Note: the PDK is modified. The flow below ran on ASAP7 with modified .lib files, in which the cells' delays, pin capacitances and power were randomly rescaled. The results are therefore not those of the original ASAP7. The other PDK files (.lef, .gds, wire RC) are unchanged.

===== config.mk =====
export PLATFORM = asap7
export DESIGN_NAME = sangdan_monitor
export DESIGN_NICKNAME = d
export VERILOG_FILES = /design/src/rtl/sangdan_monitor.sv
export SDC_FILE = /design/constraint.sdc
export NUM_CORES = 1
export LEC_CHECK = 0
export BC_NLDM_LIB_FILES = /design/modified/asap7sc7p5t_AO_RVT_FF_nldm_211120.lib /design/modified/asap7sc7p5t_INVBUF_RVT_FF_nldm_220122.lib /design/modified/asap7sc7p5t_OA_RVT_FF_nldm_211120.lib /design/modified/asap7sc7p5t_SIMPLE_RVT_FF_nldm_211120.lib /design/modified/asap7sc7p5t_SEQ_RVT_FF_nldm_220123.lib
export BUFFER_PORTS_ARGS = -buffer_cell BUFx2_ASAP7_75t_R
export CAP_MARGIN = 20
export CORE_ASPECT_RATIO = 1.1
export CORE_MARGIN = 1.2
export CORE_UTILIZATION = 40
export CORNER = BC
export CTS_CLUSTER_DIAMETER = 30
export DETAILED_ROUTE_END_ITERATION = 10
export PLACE_DENSITY = 0.67
export SLEW_MARGIN = 20
export SYNTH_ARGS = -nofsm -noshare
export SYNTH_HDL_FRONTEND = slang
export SYNTH_SLANG_ARGS = --single-unit

===== constraint.sdc =====
# times in ps, capacitances in fF
create_clock -name CLK -period 614 [get_ports CLK]
set_clock_uncertainty 15 [all_clocks]
set_input_delay 184.2 -clock CLK [delete_from_list [all_inputs] [get_ports CLK]]
set_output_delay 184.2 -clock CLK [all_outputs]
set_load 3 [all_outputs]

===== src/rtl/sangdan_monitor.sv =====
// Tracks the 16-step fill/clear LED chaser on Q_IN, locks onto it and reports mismatches.
// All outputs are registered; state only moves on TICK cycles.
module sangdan_monitor #(
  parameter bit          HOLD_OK   = 1'b0,
  parameter int unsigned LOCK_LOSS = 2
) (
  input  logic       CLK,
  input  logic       RST,
  input  logic       TICK,
  input  logic [7:0] Q_IN,
  output logic       LOCKED,
  output logic [3:0] STEP,
  output logic [3:0] LEVEL,
  output logic       PHASE,
  output logic       ERR,
  output logic [7:0] ERR_CNT,
  output logic       WRAP
);

  localparam logic [2:0] LossThr = 3'(LOCK_LOSS);

  typedef enum logic [1:0] {StHunt, StVerify, StLocked} state_e;

  state_e     state_q;
  logic [2:0] miss_q;

  // Index 0..8 fills from bit 0 upward, 9..15 clears from bit 0 upward.
  function automatic logic [7:0] pat_of(input logic [3:0] idx);
    logic [8:0] f;
    if (idx <= 4'd8) begin
      f = (9'd1 << idx) - 9'd1;
      return f[7:0];
    end
    return 8'hFF << (idx - 4'd8);
  endfunction

  function automatic logic [3:0] level_of(input logic [3:0] idx);
    logic [4:0] l;
    l = (idx <= 4'd8) ? {1'b0, idx} : 5'd16 - {1'b0, idx};
    return l[3:0];
  endfunction

  logic       in_legal;
  logic [3:0] in_idx;
  logic [3:0] step_next;
  logic [7:0] exp_pat;
  logic [7:0] cur_pat;
  logic [2:0] miss_inc;

  always_comb begin
    in_legal = 1'b0;
    in_idx   = 4'd0;
    for (int i = 0; i < 16; i++) begin
      if (Q_IN == pat_of(4'(i))) begin
        in_legal = 1'b1;
        in_idx   = 4'(i);
      end
    end
    step_next = STEP + 4'd1;
    exp_pat   = pat_of(step_next);
    cur_pat   = pat_of(STEP);
    miss_inc  = miss_q + 3'd1;
  end

  always_ff @(posedge CLK) begin
    if (RST) begin
      state_q <= StHunt;
      miss_q  <= 3'd0;
      LOCKED  <= 1'b0;
      STEP    <= 4'd0;
      LEVEL   <= 4'd0;
      PHASE   <= 1'b0;
      ERR     <= 1'b0;
      ERR_CNT <= 8'd0;
      WRAP    <= 1'b0;
    end else begin
      ERR  <= 1'b0;
      WRAP <= 1'b0;
      if (TICK) begin
        unique case (state_q)
          StHunt: begin
            if (in_legal) begin
              STEP    <= in_idx;
              LEVEL   <= level_of(in_idx);
              PHASE   <= (in_idx >= 4'd9);
              state_q <= StVerify;
            end
          end
          StVerify: begin
            if (Q_IN == exp_pat) begin
              STEP    <= step_next;
              LEVEL   <= level_of(step_next);
              PHASE   <= (step_next >= 4'd9);
              miss_q  <= 3'd0;
              state_q <= StLocked;
              LOCKED  <= 1'b1;
            end else if (in_legal) begin
              STEP  <= in_idx;
              LEVEL <= level_of(in_idx);
              PHASE <= (in_idx >= 4'd9);
            end else begin
              state_q <= StHunt;
            end
          end
          StLocked: begin
            if (Q_IN == exp_pat) begin
              STEP   <= step_next;
              LEVEL  <= level_of(step_next);
              PHASE  <= (step_next >= 4'd9);
              miss_q <= 3'd0;
              WRAP   <= (STEP == 4'd15);
            end else if (!(HOLD_OK && (Q_IN == cur_pat))) begin
              ERR <= 1'b1;
              if (ERR_CNT != 8'hFF) ERR_CNT <= ERR_CNT + 8'd1;
              if (in_legal) begin
                STEP  <= in_idx;
                LEVEL <= level_of(in_idx);
                PHASE <= (in_idx >= 4'd9);
              end
              // Too many consecutive misses: drop back to hunting in this same update.
              if (miss_inc >= LossThr) begin
                miss_q  <= 3'd0;
                state_q <= StHunt;
                LOCKED  <= 1'b0;
              end else begin
                miss_q <= miss_inc;
              end
            end
          end
          default: begin
            state_q <= StHunt;
            LOCKED  <= 1'b0;
          end
        endcase
      end
    end
  end

endmodule


===== asap7_excerpts/config.mk =====
# From asap7/config.mk (excerpt)
# The design's config.mk overrides what is set with ?=.
export DONT_USE_CELLS          = *x1p*_ASAP7* *xp*_ASAP7*
export DONT_USE_CELLS          += SDF* ICG*
export PLACE_DENSITY ?= 0.60
export MIN_ROUTING_LAYER       ?= M2
export MIN_CLK_ROUTING_LAYER   ?= M4
export MAX_ROUTING_LAYER       ?= M7

===== asap7_excerpts/tech.lef =====
# From asap7/lef/asap7_tech_1x_201209.lef (excerpt)
LAYER M2
  TYPE ROUTING ;
  DIRECTION HORIZONTAL ;
  WIDTH 0.018 ;
  PITCH 0.045 0.036 ;
END M2
LAYER M3
  TYPE ROUTING ;
  DIRECTION VERTICAL ;
  PITCH 0.036 ;
  WIDTH 0.018 ;
END M3
LAYER M4
  TYPE ROUTING ;
  DIRECTION HORIZONTAL ;
  PITCH 0.048 ;
  WIDTH 0.024 ;
END M4
LAYER M5
  TYPE ROUTING ;
  DIRECTION VERTICAL ;
  PITCH 0.048 ;
  WIDTH 0.024 ;
END M5
LAYER M6
  TYPE ROUTING ;
  DIRECTION HORIZONTAL ;
  PITCH 0.064 ;
  WIDTH 0.032 ;
END M6
LAYER M7
  TYPE ROUTING ;
  DIRECTION VERTICAL ;
  PITCH 0.064 ;
  WIDTH 0.032 ;
  TYPE ROUTING ;
  DIRECTION VERTICAL ;
END M7
# From asap7/lef/asap7sc7p5t_28_R_1x_220121a.lef (excerpt)
SITE asap7sc7p5t
  CLASS CORE ;
  SIZE 0.054 BY 0.270 ;
END asap7sc7p5t

===== asap7_excerpts/setRC.tcl =====
# From asap7/setRC.tcl (excerpt)
# kohm/um and fF/um, for estimates until the routed wires are extracted.
set_layer_rc -layer M2 -resistance 4.62311E-02 -capacitance 1.84542E-01
set_layer_rc -layer M3 -resistance 3.63251E-02 -capacitance 1.53955E-01
set_layer_rc -layer M4 -resistance 2.03083E-02 -capacitance 1.89434E-01
set_layer_rc -layer M5 -resistance 1.93005E-02 -capacitance 1.71593E-01
set_layer_rc -layer M6 -resistance 1.18619E-02 -capacitance 1.76146E-01
set_layer_rc -layer M7 -resistance 1.25311E-02 -capacitance 1.47030E-01
set_wire_rc -signal -resistance 3.23151E-02 -capacitance 1.73323E-01
set_wire_rc -clock -resistance 5.13971E-02 -capacitance 1.44549E-01

===== asap7_excerpts/modified/cells.lib =====
/* modified .lib (not the original values) */
/* Excerpt of the modified library that the flow read. Cells: for some kinds of gate, the type with
   the most total area after synthesis of run 1. It also covers part of the worst setup path after
   layout of run 1. Delay tables are given for some arcs of that path, cut to the rows and columns
   near its slews and loads. Where several tables fit an arc's edges, the slowest sets its delay;
   tables that set no delay on this path are left out. The other tables are samples, cut to their
   first index points. All files have the units and conditions of the first. Other cells, attributes
   and tables are omitted. */
/* /design/modified/asap7sc7p5t_AO_RVT_FF_nldm_211120.lib (modified) */
library (asap7sc7p5t_AO_RVT_FF_nldm_211120) {
  delay_model : table_lookup;
  capacitive_load_unit (1,ff);
  leakage_power_unit : "1pW";
  time_unit : "1ps";
  voltage_unit : "1V";
  nom_voltage : 0.77;
  lu_table_template (delay_template_7x7_x1) {
    variable_1 : input_net_transition;
    variable_2 : total_output_net_capacitance;
  }
  cell (AO21x1_ASAP7_75t_R) {
    area : 0.08748;
    leakage_power () {
      value : 40.1874;
    }
    pin (Y) {
      direction : output;
      function : "(A1 * A2) + (B)";
      timing () {
        related_pin : "A2";
        timing_sense : positive_unate;
        timing_type : combinational;
        cell_fall (delay_template_7x7_x1) {
          index_1 ("5, 10, 20");
          index_2 ("0.72, 1.44");
          values ( \
            "26.0946, 30.2838", \
            "28.747, 32.9202", \
            "33.7574, 37.9892" \
          );
        }
      }
    }
    pin (A1) {
      direction : input;
      capacitance : 0.688209;
    }
    pin (A2) {
      direction : input;
      capacitance : 0.703932;
    }
    pin (B) {
      direction : input;
      capacitance : 0.704254;
    }
  }
  cell (AO21x2_ASAP7_75t_R) {
    area : 0.10206;
    pin (Y) {
      direction : output;
      function : "(A1 * A2) + (B)";
      timing () {
        related_pin : "A2";
        timing_sense : positive_unate;
        timing_type : combinational;
        cell_fall (delay_template_7x7_x1) {
          index_1 ("40, 80");
          index_2 ("1.44, 2.88");
          values ( \
            "49.9139, 54.829", \
            "62.7634, 67.9289" \
          );
        }
      }
    }
    pin (A1) {
      direction : input;
      capacitance : 0.687795;
    }
    pin (A2) {
      direction : input;
      capacitance : 0.705469;
    }
    pin (B) {
      direction : input;
      capacitance : 0.70575;
    }
  }
  cell (AO33x2_ASAP7_75t_R) {
    area : 0.1458;
    pin (Y) {
      direction : output;
      function : "(A1 * A2 * A3) + (B1 * B2 * B3)";
      timing () {
        related_pin : "A3";
        timing_sense : positive_unate;
        timing_type : combinational;
        when : "(A1 * A2 * B1 * B2 * !B3)";
        cell_fall (delay_template_7x7_x1) {
          index_1 ("5, 10, 20");
          index_2 ("1.44, 2.88");
          values ( \
            "58.8839, 64.7438", \
            "61.2761, 67.1412", \
            "65.8991, 71.7678" \
          );
        }
      }
    }
    pin (A1) {
      direction : input;
      capacitance : 0.605896;
    }
    pin (A2) {
      direction : input;
      capacitance : 0.534432;
    }
    pin (A3) {
      direction : input;
      capacitance : 0.571525;
    }
    pin (B1) {
      direction : input;
      capacitance : 0.643091;
    }
    pin (B2) {
      direction : input;
      capacitance : 0.578412;
    }
    pin (B3) {
      direction : input;
      capacitance : 0.602146;
    }
  }
  cell (AOI22x1_ASAP7_75t_R) {
    area : 0.1458;
    pin (Y) {
      direction : output;
      function : "(!A1 * !B1) + (!A1 * !B2) + (!A2 * !B1) + (!A2 * !B2)";
      timing () {
        related_pin : "A2";
        timing_sense : negative_unate;
        timing_type : combinational;
        when : "(A1 * !B1 * B2)";
        cell_rise (delay_template_7x7_x1) {
          index_1 ("5, 10, 20");
          index_2 ("0.72, 1.44");
          values ( \
            "16.1325, 19.906", \
            "18.9987, 22.564", \
            "23.7666, 28.2853" \
          );
        }
      }
    }
    pin (A1) {
      direction : input;
      capacitance : 1.33079;
    }
    pin (A2) {
      direction : input;
      capacitance : 1.48181;
    }
    pin (B1) {
      direction : input;
      capacitance : 1.22454;
    }
    pin (B2) {
      direction : input;
      capacitance : 1.3859;
    }
  }
}
/* /design/modified/asap7sc7p5t_INVBUF_RVT_FF_nldm_220122.lib (modified) */
library (asap7sc7p5t_INVBUF_RVT_FF_nldm_211120) {
  lu_table_template (delay_template_7x7_x1) {
    variable_1 : input_net_transition;
    variable_2 : total_output_net_capacitance;
  }
  power_lut_template (power_template_7x7_x1) {
    variable_1 : input_transition_time;
    variable_2 : total_output_net_capacitance;
  }
  cell (BUFx2_ASAP7_75t_R) {
    area : 0.0729;
    pin (Y) {
      direction : output;
      function : "A";
      timing () {
        related_pin : "A";
        timing_sense : positive_unate;
        timing_type : combinational;
        cell_rise (delay_template_7x7_x1) {
          index_1 ("5, 10, 20");
          index_2 ("5.76, 11.52, 23.04");
          values ( \
            "35.2218, 49.4226, 77.3391", \
            "38.0375, 52.2357, 80.1445", \
            "42.9929, 57.1891, 85.1177" \
          );
        }
      }
    }
    pin (A) {
      direction : input;
      capacitance : 0.69245;
    }
  }
  cell (BUFx6f_ASAP7_75t_R) {
    area : 0.1458;
    leakage_power () {
      value : 138.293;
    }
    pin (Y) {
      direction : output;
      function : "A";
    }
    pin (A) {
      direction : input;
      capacitance : 1.59979;
    }
  }
  cell (INVx1_ASAP7_75t_R) {
    area : 0.04374;
    leakage_power () {
      value : 13.0465;
    }
    pin (Y) {
      direction : output;
      function : "!A";
      timing () {
        related_pin : "A";
        timing_sense : negative_unate;
        timing_type : combinational;
        cell_fall (delay_template_7x7_x1) {
          index_1 ("40, 80");
          index_2 ("2.88, 5.76");
          values ( \
            "19.629, 28.6124", \
            "25.2221, 37.4082" \
          );
        }
      }
      internal_power () {
        related_pin : "A";
        rise_power (power_template_7x7_x1) {
          index_1 ("5, 10");
          index_2 ("0.72, 1.44, 2.88");
          values ( \
            "0.241977, 0.249214, 0.255152", \
            "0.232982, 0.237338, 0.241746" \
          );
        }
      }
    }
    pin (A) {
      direction : input;
      capacitance : 0.752088;
    }
  }
}
/* /design/modified/asap7sc7p5t_OA_RVT_FF_nldm_211120.lib (modified) */
library (asap7sc7p5t_OA_RVT_FF_nldm_211120) {
  lu_table_template (delay_template_7x7_x1) {
    variable_1 : input_net_transition;
    variable_2 : total_output_net_capacitance;
  }
  power_lut_template (power_template_7x7_x1) {
    variable_1 : input_transition_time;
    variable_2 : total_output_net_capacitance;
  }
  cell (OA21x2_ASAP7_75t_R) {
    area : 0.10206;
    leakage_power () {
      value : 79.3233;
    }
    pin (Y) {
      direction : output;
      function : "(A1 * B) + (A2 * B)";
      timing () {
        related_pin : "A1";
        timing_sense : positive_unate;
        timing_type : combinational;
        cell_rise (delay_template_7x7_x1) {
          index_1 ("5, 10, 20");
          index_2 ("1.44, 2.88, 5.76");
          values ( \
            "19.2517, 22.3666, 27.7022", \
            "21.0506, 24.1662, 29.4976", \
            "24.4996, 27.5831, 32.9036" \
          );
        }
      }
      internal_power () {
        related_pin : "B";
        when : "(!A1 * A2)";
        rise_power (power_template_7x7_x1) {
          index_1 ("5, 10");
          index_2 ("1.44, 2.88, 5.76");
          values ( \
            "0.263109, 0.275285, 0.288853", \
            "0.255959, 0.267328, 0.281617" \
          );
        }
      }
    }
    pin (A1) {
      direction : input;
      capacitance : 0.624541;
    }
    pin (A2) {
      direction : input;
      capacitance : 0.654975;
    }
    pin (B) {
      direction : input;
      capacitance : 0.642684;
    }
  }
}
/* /design/modified/asap7sc7p5t_SIMPLE_RVT_FF_nldm_211120.lib (modified) */
library (asap7sc7p5t_SIMPLE_RVT_FF_nldm_250407) {
  lu_table_template (delay_template_7x7) {
    variable_1 : input_net_transition;
    variable_2 : total_output_net_capacitance;
  }
  cell (AND3x1_ASAP7_75t_R) {
    area : 0.08748;
    cell_leakage_power : 45.1376;
    leakage_power () {
      value : 45.1376;
    }
    pin (Y) {
      direction : output;
      function : "(A * B * C)";
      timing () {
        related_pin : "A";
        timing_sense : positive_unate;
        timing_type : combinational;
        cell_rise (delay_template_7x7) {
          index_1 ("5, 10, 20");
          index_2 ("0.72, 1.44");
          values ( \
            "28.3809, 32.9935", \
            "30.6435, 35.2304", \
            "35.1285, 39.7395" \
          );
        }
      }
    }
    pin (A) {
      direction : input;
      capacitance : 0.620656;
    }
    pin (B) {
      direction : input;
      capacitance : 0.581825;
    }
    pin (C) {
      direction : input;
      capacitance : 0.613146;
    }
  }
  cell (NAND2x1_ASAP7_75t_R) {
    area : 0.08748;
    cell_leakage_power : 60.6089;
    leakage_power () {
      value : 60.6089;
    }
    pin (Y) {
      direction : output;
      function : "(!A) + (!B)";
      timing () {
        related_pin : "A";
        timing_sense : negative_unate;
        timing_type : combinational;
        cell_rise (delay_template_7x7) {
          index_1 ("5, 10");
          index_2 ("0.72, 1.44, 2.88");
          values ( \
            "8.22024, 10.3426, 14.4683", \
            "9.95762, 12.0927, 16.2464" \
          );
        }
      }
    }
    pin (A) {
      direction : input;
      capacitance : 1.24083;
    }
    pin (B) {
      direction : input;
      capacitance : 1.24263;
    }
  }
  cell (NOR2x1_ASAP7_75t_R) {
    area : 0.08748;
    cell_leakage_power : 37.6158;
    leakage_power () {
      value : 37.6158;
    }
    pin (Y) {
      direction : output;
      function : "(!A * !B)";
      timing () {
        related_pin : "A";
        timing_sense : negative_unate;
        timing_type : combinational;
        cell_rise (delay_template_7x7) {
          index_1 ("5, 10, 20");
          index_2 ("0.72, 1.44, 2.88");
          values ( \
            "7.00172, 8.95111, 12.7639", \
            "8.25938, 10.271, 14.1028", \
            "9.87965, 12.278, 16.5358" \
          );
        }
      }
    }
    pin (A) {
      direction : input;
      capacitance : 1.05676;
    }
    pin (B) {
      direction : input;
      capacitance : 1.07106;
    }
  }
  cell (OR3x1_ASAP7_75t_R) {
    area : 0.08748;
    cell_leakage_power : 41.4998;
    leakage_power () {
      value : 41.4998;
    }
    pin (Y) {
      direction : output;
      function : "(A) + (B) + (C)";
    }
    pin (A) {
      direction : input;
      capacitance : 0.692917;
    }
    pin (B) {
      direction : input;
      capacitance : 0.649978;
    }
    pin (C) {
      direction : input;
      capacitance : 0.685044;
    }
  }
  cell (OR3x2_ASAP7_75t_R) {
    area : 0.10206;
    pin (Y) {
      direction : output;
      function : "(A) + (B) + (C)";
      timing () {
        related_pin : "C";
        timing_sense : positive_unate;
        timing_type : combinational;
        cell_fall (delay_template_7x7) {
          index_1 ("20, 40");
          index_2 ("1.44, 2.88, 5.76, 11.52");
          values ( \
            "35.4001, 39.2183, 45.4034, 55.7829", \
            "39.2713, 43.1705, 49.4437, 59.8839" \
          );
        }
      }
    }
    pin (A) {
      direction : input;
      capacitance : 0.693845;
    }
    pin (B) {
      direction : input;
      capacitance : 0.649922;
    }
    pin (C) {
      direction : input;
      capacitance : 0.682012;
    }
  }
  cell (XNOR2x2_ASAP7_75t_R) {
    area : 0.16038;
    cell_leakage_power : 129.667;
    leakage_power () {
      value : 129.667;
    }
    pin (Y) {
      direction : output;
      function : "(A * B) + (!A * !B)";
      timing () {
        related_pin : "A";
        timing_sense : non_unate;
        timing_type : combinational;
        cell_rise (delay_template_7x7) {
          index_1 ("5, 10");
          index_2 ("1.44, 2.88, 5.76");
          values ( \
            "23.8456, 26.4531, 31.1345", \
            "25.1743, 27.788, 32.4647" \
          );
        }
      }
    }
    pin (A) {
      direction : input;
      capacitance : 1.17964;
    }
    pin (B) {
      direction : input;
      capacitance : 1.10563;
    }
  }
}
/* /design/modified/asap7sc7p5t_SEQ_RVT_FF_nldm_220123.lib (modified) */
library (asap7sc7p5t_SEQ_RVT_FF_nldm_220123) {
  lu_table_template (delay_template_7x7) {
    variable_1 : input_net_transition;
    variable_2 : total_output_net_capacitance;
  }
  power_lut_template (passive_power_template_7x1) {
    variable_1 : input_transition_time;
  }
  cell (DFFHQNx1_ASAP7_75t_R) {
    area : 0.2916;
    leakage_power () {
      value : 93.4328;
    }
    pin (QN) {
      direction : output;
      function : "IQN";
      timing () {
        related_pin : "CLK";
        timing_sense : non_unate;
        timing_type : rising_edge;
        cell_rise (delay_template_7x7) {
          index_1 ("5, 10");
          index_2 ("0.72, 1.44, 2.88");
          values ( \
            "46.5818, 51.179, 58.6954", \
            "48.7524, 53.2946, 60.8196" \
          );
        }
      }
    }
    pin (CLK) {
      direction : input;
      capacitance : 0.678613;
      internal_power () {
        when : "(!D * !QN)";
        fall_power (passive_power_template_7x1) {
          index_1 ("5, 10");
          values ( \
            "1.1971, 1.18744" \
          );
        }
      }
    }
    pin (D) {
      direction : input;
      capacitance : 0.807755;
    }
    ff (IQN,IQNN) {
      clocked_on : "CLK";
      next_state : "!D";
    }
  }
}

Results with the modified .lib:
Cells and area after synthesis of run 1, for the excerpt's cell types:

Instances and area
* DFFHQNx1: count 23, area of all instances 6.707 um^2
* INVx1: count 35, area of all instances 1.531 um^2
* OA21x2: count 15, area of all instances 1.531 um^2
* AND3x1: count 17, area of all instances 1.487 um^2
* NOR2x1: count 16, area of all instances 1.400 um^2
* NAND2x1: count 13, area of all instances 1.137 um^2
* OR3x1: count 13, area of all instances 1.137 um^2
* AO21x1: count 11, area of all instances 0.962 um^2
* BUFx6f: count 6, area of all instances 0.875 um^2
* XNOR2x2: count 4, area of all instances 0.642 um^2
* AOI22x1: count 3, area of all instances 0.437 um^2
* OR3x2: count 4, area of all instances 0.408 um^2
* AO21x2: count 2, area of all instances 0.204 um^2
* AO33x2: count 1, area of all instances 0.146 um^2
* BUFx2: count 2, area of all instances 0.146 um^2
* other types (25): count 76, area of all instances 8.821 um^2
* all cells: count 241, area of all instances 27.571 um^2

Slew, load and delay along the final worst setup path of run 1:

Loads are pin plus wire capacitance. Wire resistance can move a delay away from a plain table lookup.

* path type: input port to flip-flop
* input arrival: 184.2 ps

Arc by arc
* BUFx2: timing arc A->Y, edges rise->rise, input wire delay 0.0 ps, input slew 0.2 ps, fanout 12, output load 9.37 fF, cell delay 40.8 ps, output arrival 225.1 ps
* INVx1: timing arc A->Y, edges rise->fall, input wire delay 1.0 ps, input slew 58.2 ps, fanout 5, output load 3.67 fF, cell delay 24.9 ps, output arrival 251.0 ps
* OR3x2: timing arc C->Y, edges fall->fall, input wire delay 0.2 ps, input slew 33.0 ps, fanout 1, output load 0.81 fF, cell delay 36.2 ps, output arrival 287.4 ps
* AO21x1: timing arc A2->Y, edges fall->fall, input wire delay 0.1 ps, input slew 14.2 ps, fanout 1, output load 0.68 fF, cell delay 30.6 ps, output arrival 318.1 ps
* AO33x2: timing arc A3->Y, edges fall->fall, input wire delay 0.1 ps, input slew 14.1 ps, fanout 2, output load 2.20 fF, cell delay 66.2 ps, output arrival 384.4 ps
* OR3x2: timing arc C->Y, edges fall->fall, input wire delay 0.2 ps, input slew 25.4 ps, fanout 10, output load 9.42 fF, cell delay 51.9 ps, output arrival 436.5 ps
* AO21x2: timing arc A2->Y, edges fall->fall, input wire delay 2.1 ps, input slew 43.2 ps, fanout 1, output load 1.54 fF, cell delay 51.3 ps, output arrival 489.8 ps
* AOI22x1: timing arc A2->Y, edges fall->rise, input wire delay 0.1 ps, input slew 17.8 ps, fanout 1, output load 0.99 fF, cell delay 24.3 ps, output arrival 514.2 ps

* data arrival time: 514.3 ps
* required time: 658.4 ps
* path slack: 144.1 ps

Results with the modified .lib:
==> results of run 1 <==
==> final timing paths <==
path         cells after the start  startpoint  endpoint  slack [ps]
min                              2    LEVEL[1]  LEVEL[1]          47
max                              8     Q_IN[7]    LOCKED         144
min reg2reg                      2    LEVEL[1]  LEVEL[1]          47
max reg2reg                      7     STEP[3]    LOCKED         183
==> where the power goes <==
group | switching [mW] | internal [mW] | leakage (nW)
combinational | 0.0133 | 0.0121 | 10.2
sequential | 0.00115 | 0.0959 | 2.35
clock | 0.0224 | 0.00877 | 0.0887
==> critical path: cells and delay by family <==
family	cells	cell delay, ps
buffers and inverters	2	66
and+or+nand+nor	2	88
AOI/OAI and AO/OA	4	172
==> layout make-up <==
type | count | area share
Tap cell | 62 | 0.0597
Inverter | 35 | 0.0506
Timing Repair Buffer | 30 | 0.0723
Clock buffer | 3 | 0.00723
Clock inverter | 1 | 0.00241
Multi-Input combinational cell | 170 | 0.586
Sequential cell | 23 | 0.222
==> Yosys cell counts, types with 2 or more instances <==
library cell,count,area [um2]
AOI22x1,3,0.437
AND3x1,17,1.49
NOR3x1,3,0.481
BUFx6f,6,0.875
OAI22x1,3,0.437
NOR2x1,16,1.40
OA21x2,15,1.53
OR3x1,13,1.14
OR5x1,2,0.233
AND4x2,2,0.233
OR3x2,4,0.408
NAND2x1,13,1.14
OR2x2,9,0.787
BUFx2,2,0.146
AND4x1,6,0.612
INVx1,35,1.53
OA211x2,6,0.700
AO21x1,11,0.962
XNOR2x2,4,0.642
OAI21x1,8,0.933
AND2x2,9,0.787
NAND3x1,2,0.321
OR4x2,2,0.233
DFFHQNx1,23,6.71
OR4x1,7,0.714
AO21x2,2,0.204
AO32x1,3,0.350
AOI21x1,2,0.233
BUFx3,2,0.175
==> state kept, by name (all words and copies together), names as in the netlist <==
| name | cells |
|---|---|
| ERR | 1 |
| ERR_CNT | 8 |
| LEVEL | 4 |
| LOCKED | 1 |
| PHASE | 1 |
| STEP | 4 |
| WRAP | 1 |
| miss_q | 1 |
| state_q | 2 |
==> cells by family (layout without fill, tap and decap cells) <==
logic type                count (synthesis)  count (layout)  synth area share
and+or+nand+nor                         107             107             0.371
AOI/OAI and AO/OA                        58              58             0.243
buffers and inverters                    48              69             0.113
DFF                                      23              23             0.243
xor gates and xnor gates                  5               5            0.0291
==> routing by layer <==
metal / wire length [um] / up-vias
M5: 15 / 0
M2: 211 / 1094
M4: 39 / 22
M7: 0 / -
M1: - / 879
M3: 243 / 84
M6: 0 / 0
==> placed cells by master, fill, tap and decap left out, types with 2 or more instances in the layout <==
master     n
INVx1     35
BUFx2     33
DFFHQNx1  23
AND3x1    17
NOR2x1    16
OA21x2    15
NAND2x1   13
OR3x1     13
AO21x1    11
OR2x2      9
AND2x2     9
OAI21x1    8
OR4x1      7
AND4x1     6
OA211x2    6
XNOR2x2    4
OR3x2      4
AOI22x1    3
AO32x1     3
OAI22x1    3
NOR3x1     3
AOI21x1    2
AND4x2     2
OR4x2      2
NAND3x1    2
OR5x1      2
AO21x2     2
==> run_results.csv, run 1 <==
group,metric,value,unit
hold_path,hp-class,"flop to flop",
timing,drv_slew,0,
yosys,post_synth.cell_area_avg,0.114,um2
timing,hold_violations,0,
route,vias,2079,
grt,grt_util_m2,0.123,
critical_path,slowest_stage,"AO33x2",
timing,whs,46.9,ps
status,status,"complete, no violations",
grt,use_m4,0.0215,
die,fp-row-count,31,
route,route.final.wire_length,509,um
finish,utilization,0.462,
critical_path,start_kind,"input pin",
clock_network,cts_sinks,23,
clock_network,cts_buffers,3,
die,io_pins,31,
critical_path,arrival,514,ps
yosys,synthDistinctLibCells,40,
finish,diodes,0,
route,drc_errors,0,
placed_design,dp_slack,67.1,ps
clock_network,cts_buffer_depth,2,
critical_path,critPathMaxStageDelay,66,ps
route,routedWlPerCell,1.57,um
placed_design,port-buffer-count,30,
critical_path,crit_fanout,12,
grt,grt_pass1_vias,1982,
grt,grt_start_max_net_pins,18,
timing,finalCritPeriodShare,0.765,
route,first_iter_violations,76,
route,dr.pass1.iters,4,
grt,overflow,0,
route,viasPerCell,6.42,
finish,layout.nets,274,
finish,layout-drive-gt1-share,0.355,
grt,grt_pass1_wl,880,um
timing,worstMarginPinSlew,115,ps
critical_path,cp.required,658,ps
die,fp.dieH,11.1,um
die,die_w,10.3,um
timing,rsz0062_at_grt,"no",
timing,slew_headroom,0.639,
finish,finalNonFillerCells,324,
placed_design,gp_congestion,0.513,
die,die-area,115,um2
yosys,synthesis.nets,252,
timing,tns,0,ps
timing,fin_crit,470,ps
placed_design,hpwl,398,um
critical_path,crit_type,"input pin to flop",
die,coreArea,65.5,um2
clock_network,clk_latency,76,ps
yosys,yosysWarnings,1,
finish,multi_input_area,17.7,um2
yosys,synth_ff_type,"DFFHQNx1",
clock_network,cts_tree,"done",
clock_network,cts_setup_buffers,0,
yosys,async_flop_share,0,
timing,setup_viol,0,
critical_path,crit_top_cell,"OR3x2",
timing,setup_slack,144,ps
clock_network,root_buffer,"BUFx2",
pwr,power_density,5070,nW/um2
critical_path,cp-end-kind,"flop",
grt,grtUsagem3,0.113,
timing,fmax,2130,MHz
pwr,power.leakage,12.6,nW
placed_design,dpl_cell_area,30.0,um2
finish,regArea,6.71,um2
grt,grt_use_total,0.0557,
flow_run,drv_cap,0,
yosys,syn_area,27.6,um2
yosys,ys_ff_latch,23,
placed_design,dp.cells,320,
pwr,vdd_ir_drop_max,1.21,mV
yosys,seq_area_frac_synth,0.243,
critical_path,crit_chain,"BUFx2, INVx1, OR3x2, AO21x1, AO33x2, OR3x2, AO21x2, AOI22x1",
die,start_util,0.421,
clock_network,cts.clk_slew.worst_paths,64,ps
grt,busiest_layer,"M2",
clock_network,cts-htree-levels,1,
yosys,syn_inst,241,
clock_network,ctsHoldBuffers,0,
route,final_antenna_net_count,0,
finish,fill_cells,375,
pwr,finalPower,0.154,mW
finish,final_cell_area,30.3,um2
finish,area_growth_syn_to_layout,9.78,%
clock_network,cts_resized,0,
(Power assumes the default switching activity.)
==> run 2: changes to the inputs <==
--- a/config.mk
+++ b/config.mk
@@ -14,7 +14,7 @@
 export CORNER = BC
 export CTS_CLUSTER_DIAMETER = 30
 export DETAILED_ROUTE_END_ITERATION = 10
-export PLACE_DENSITY = 0.67
+export PLACE_DENSITY = 0.69
 export SLEW_MARGIN = 20
 export SYNTH_ARGS = -nofsm -noshare
 export SYNTH_HDL_FRONTEND = slang
==> constraint.sdc (replaced) <==
# times in ps, capacitances in fF
create_clock -name CLK -period 390 [get_ports CLK]
set_clock_uncertainty 15 [all_clocks]
set_input_delay 117 -clock CLK [delete_from_list [all_inputs] [get_ports CLK]]
set_output_delay 117 -clock CLK [all_outputs]
set_load 3 [all_outputs]
Results with the modified .lib:
==> run_results.csv, run 2 (synthesis results as in run 1) <==
group,metric,value,unit
status,status,"complete, no violations",
timing,fin_crit,389,ps
die,die-area,115,um2
route,dr.pass1.iters,2,
timing,drv_slew,0,
critical_path,r2r_slack,1,ps
timing,setup_slack,1.15,ps
grt,grt_start_max_net_pins,18,
die,io_pins,31,
pwr,clkPwrFrac,0.197,
placed_design,hpwl,424,um
timing,fmax,2570,MHz
clock_network,cts.clk_slew.worst_paths,64,ps
grt,overflow,0,
finish,largest_reg_flops,8,
flow_run,drv_cap,0,
route,viasPerCell,6.35,
timing,hold_violations,0,
finish,area_growth_syn_to_layout,20.1,%
timing,slew_headroom,0.714,
finish,regMostFlops,"ERR_CNT",
pwr,sequentialPowerShare,0.614,
clock_network,cts-htree-levels,1,
die,fp.dieH,11.1,um
route,route.final.wire_length,542,um
finish,diodes,0,
critical_path,cp.required,437,ps
pwr,internal-power,0.189,mW
timing,rsz0062_at_grt,"yes",
die,coreArea,65.5,um2
die,fp-row-count,31,
pwr,p_comb_frac,0.189,
timing,setup_viol,0,
clock_network,cts_buffer_depth,2,
route,drc_errors,0,
clock_network,root_buffer,"BUFx2",
grt,grt_pass1_wl,913,um
timing,finalCritPeriodShare,0.997,
critical_path,cp-end-kind,"flop",
route,final_antenna_net_count,0,
critical_path,crit_fanout,8,
clock_network,ctsHoldBuffers,0,
pwr,power_density,7510,nW/um2
critical_path,start_kind,"flop",
clock_network,clk_latency,76,ps
die,die_w,10.3,um
critical_path,arrival,435,ps
finish,layout-drive-gt1-share,0.433,
finish,biggestRegsByFlops,"ERR_CNT: 8 flops, LEVEL: 4 flops, STEP: 4 flops",
finish,final_cell_mix,"INVx1, BUFx2, BUFx3",
clock_network,cts_buffers,3,
route,first_iter_violations,53,
route,routedWlPerCell,1.53,um
placed_design,port-buffer-count,30,
die,start_util,0.421,
route,vias,2256,
placed_design,gp_congestion,0.516,
clock_network,cts_sinks,23,
finish,layout_commonest_cell,"INVx1",
placed_design,dp_slack,-73.3,ps
finish,layout.nets,305,
pwr,vdd_ir_drop_max,2.20,mV
pwr,swShare,0.240,
pwr,finalPower,0.249,mW
timing,worstMarginPinSlew,91.4,ps
clock_network,cts_tree,"done",
finish,fill_cells,367,
grt,grt_use_total,0.0583,
pwr,power.leakage,14.3,nW
pwr,p_sw,0.0598,mW
hold_path,hp-class,"flop to flop",
critical_path,crit_type,"flop to flop",
grt,grt_pass1_vias,2110,
## run 2: final cells by class
class	instances	area, um2	area share
clock buffer	3	0.219	0.00661
clock inverter	1	0.0729	0.00220
inverter	35	1.55	0.0467
multi-input combinational	171	17.8	0.539
sequential	23	6.75	0.204
tap	62	1.81	0.0546
timing repair buffer	60	4.88	0.148
## run 2: worst max-delay path, cell delays in order, from the launching register on
cell	delay, ps
DFFHQNx2	93
OR3x2	49
AO21x1	34
AO33x2	70
OR3x2	45
AO21x2	44
AOI22x1	23
## run 2: metal layers
metal	vias up	wire, um	track usage
M2	1185	218	0.130
M6	0	0	0
M3	103	271	0.122
M1	943	-	-
M5	0	21	0.0153
M7	-	0	0
M4	25	31	0.0128
## run 2: path summary, 6_finish.rpt
kind                            endpoint  cells past startpoint  startpoint
worst max-delay path              LOCKED                      6     STEP[1]
worst min-delay path            LEVEL[1]                      2    LEVEL[1]
worst max register to register    LOCKED                      6     STEP[1]
worst min register to register  LEVEL[1]                      2    LEVEL[1]
## run 2: timing repair
item,in CTS,in global routing
setup buffers,1,0
cloned,1,0
pin swaps,2,0
resized for setup,2,3
setup endpoints to repair,7,7
## run 2: stage by stage
step                      instance area (um2)  utilization  instances  TNS [ps]  hold slack, ps
after floorplan                          27.8            -        241      -510            44.4
after global placement                   32.6        0.497        349     -1119            46.1
after detailed placement                 32.6        0.497        349     -1175            46.0
after CTS                                33.1        0.505        355         0            47.2
after global routing                     33.1        0.505        355     -20.3            49.1
final                                    33.1        0.505        355         0            47.0
## run 2: power groups by stage
| stage | Combinational, mW | Clock (mW) | Sequential [mW] |
|---|---|---|---|
| after floorplan | 0.0373 | 0 | 0.155 |
| final | 0.0470 | 0.0489 | 0.153 |
| after global placement | 0.0464 | 0 | 0.155 |
| after detailed placement | 0.0465 | 0 | 0.155 |
| after CTS | 0.0470 | 0.0492 | 0.153 |
| after global routing | 0.0491 | 0.0513 | 0.153 |
==> run 3: changes to the inputs <==
==> constraint.sdc (replaced) <==
# times in ps, capacitances in fF
create_clock -name CLK -period 390 [get_ports CLK]
set_clock_uncertainty 15 [all_clocks]
set_input_delay 39 -clock CLK [delete_from_list [all_inputs] [get_ports CLK]]
set_output_delay 39 -clock CLK [all_outputs]
set_load 3 [all_outputs]
Results with the modified .lib:
==> run_results.csv, run 3 (synthesis results as in run 1) <==
group,metric,value,unit
status,status,"complete, but fails checks",
status,violations,"negative setup slack",
critical_path,critPathMaxStageDelay,95,ps
critical_path,cp-end-kind,"flop",
timing,drv_slew,0,
placed_design,hpwl,423,um
route,routed-wl-m3,279,um
grt,grt_use_total,0.0602,
grt,grt_pass1_wl,934,um
grt,grt_util_m2,0.131,
route,first_iter_violations,34,
finish,layout-drive-gt1-share,0.435,
critical_path,slowest_stage,"DFFHQNx2",
timing,hold_violations,0,
clock_network,cts.clk_slew.worst_paths,68,ps
critical_path,crit_fanout,10,
timing,finalCritPeriodShare,1.00,
finish,diodes,0,
placed_design,port-buffer-count,30,
finish,regMostFlops,"ERR_CNT",
route,wl_m4,40,um
pwr,internal-power,0.188,mW
clock_network,clk_latency,77,ps
hold_path,hp-class,"input pin to flop",
die,io_pins,31,
timing,fmax,2560,MHz
grt,overflow,0,
pwr,swShare,0.243,
finish,area_growth_syn_to_layout,19.9,%
critical_path,crit_chain,"OR3x2, AO21x1, AO33x2, OR3x2, AO21x2, AOI22x1",
die,start_util,0.421,
die,fp.dieH,11.1,um
placed_design,dpl_cell_area,31.6,um2
critical_path,crit_type,"flop to flop",
finish,layout.nets,304,
pwr,power.leakage,14.3,nW
finish,final_cell_area,33.1,um2
clock_network,cts_tree,"done",
pwr,clkPwrFrac,0.199,
clock_network,cts_sinks,23,
timing,setup_viol,2,
grt,busiest_layer,"M2",
pwr,sequentialPowerShare,0.616,
critical_path,start_kind,"flop",
finish,biggestRegsByFlops,"ERR_CNT: 8 flops, LEVEL: 4 flops, STEP: 4 flops",
route,dr.pass1.iters,4,
flow_run,drv_cap,0,
route,routedWlPerCell,1.59,um
route,drt-m2-wl,219,um
pwr,vdd_ir_drop_max,2.06,mV
timing,rsz0062_at_grt,"yes",
grt,grt_pass1_vias,2143,
grt,grt_start_max_net_pins,18,
timing,tns,-2.03,ps
die,coreArea,65.5,um2
clock_network,cts_buffer_depth,2,
pwr,p_sw,0.0604,mW
route,route.final.wire_length,562,um
route,drc_errors,0,
die,fp-row-count,31,
pwr,p_comb_frac,0.185,
critical_path,cp.required,435,ps
critical_path,arrival,437,ps
timing,slew_headroom,0.703,
critical_path,crit_top_cell,"OR3x2",
timing,setup_slack,-1.24,ps
route,final_antenna_net_count,0,
finish,largest_reg_flops,8,
die,die-area,115,um2
clock_network,cts-htree-levels,1,
die,die_w,10.3,um
pwr,power_density,7520,nW/um2
clock_network,root_buffer,"BUFx2",
placed_design,gp_congestion,0.519,
clock_network,cts_buffers,3,
timing,worstMarginPinSlew,95.1,ps
finish,utilization,0.504,
finish,final_cell_mix,"BUFx2, INVx1, BUFx3",
grt,use_m4,0.0159,
route,vias,2294,
finish,layout_commonest_cell,"BUFx2",
route,viasPerCell,6.48,
timing,fin_crit,391,ps
grt,grtUsagem3,0.124,
-- run 3: metrics by stage --
| step | total power, mW | cells | setup slack (ps) | hold WS (ps) |
|---|---|---|---|---|
| after floorplan | 0.191 | 241 | 1.91 | 35.0 |
| after global placement | 0.199 | 339 | -3.97 | 46.2 |
| after detailed placement | 0.199 | 339 | -11.8 | 45.7 |
| after CTS | 0.248 | 350 | -0.990 | 6.38 |
| after global routing | 0.254 | 354 | -10.3 | 5.58 |
| final | 0.248 | 354 | -1.24 | 7.83 |
-- run 3: cell type report --
type	instances	area, um2
fillers	370	32.5
multi-input cells	172	18.0
flip-flops and latches	23	6.77
repair buffers	58	4.64
well taps	62	1.81
inverters	35	1.55
clock buffers	3	0.219
clock inverters	1	0.0729
-- run 3: final timing paths --
check | slack (ps) | endpoint | startpoint | depth (start not counted)
max reg2reg | -1 | LOCKED | STEP[2] | 6
max | -1 | LOCKED | STEP[2] | 6
min reg2reg | 47 | LEVEL[1] | LEVEL[1] | 2
min | 8 | state_q[0] | TICK | 4
-- run 3: power by group through the flow --
| stage | sequential (mW) | combinational, mW | clock, mW |
|---|---|---|---|
| global route | 0.154 | 0.0480 | 0.0522 |
| detailed placement | 0.155 | 0.0436 | 0 |
| global placement | 0.155 | 0.0434 | 0 |
| floorplan | 0.155 | 0.0365 | 0 |
| finish | 0.153 | 0.0461 | 0.0494 |
| CTS | 0.153 | 0.0450 | 0.0496 |
-- run 3: critical path, delay by kind of cell, from the launching register on --
kind / cells / cell delay [ps]
AOI/OAI and AO/OA: 4 / 172
DFF: 1 / 95
and+or+nand+nor: 2 / 91
-- run 3: layer usage --
metal,share of wire,up-vias
M1,-,943
M2,0.39,1211
M3,0.50,116
M4,0.071,24
M5,0.041,0
M6,0,0
M7,0,-
-- run 3: what timing repair did --
item | in CTS | in global routing
pin swaps | 3 | 7
hold endpoints to repair | 8 | 0
gates cloned | 1 | 1
setup buffers | 2 | 3
hold buffers | 4 | 0
gates resized for setup | 7 | 1
setup endpoints to repair | 6 | 4
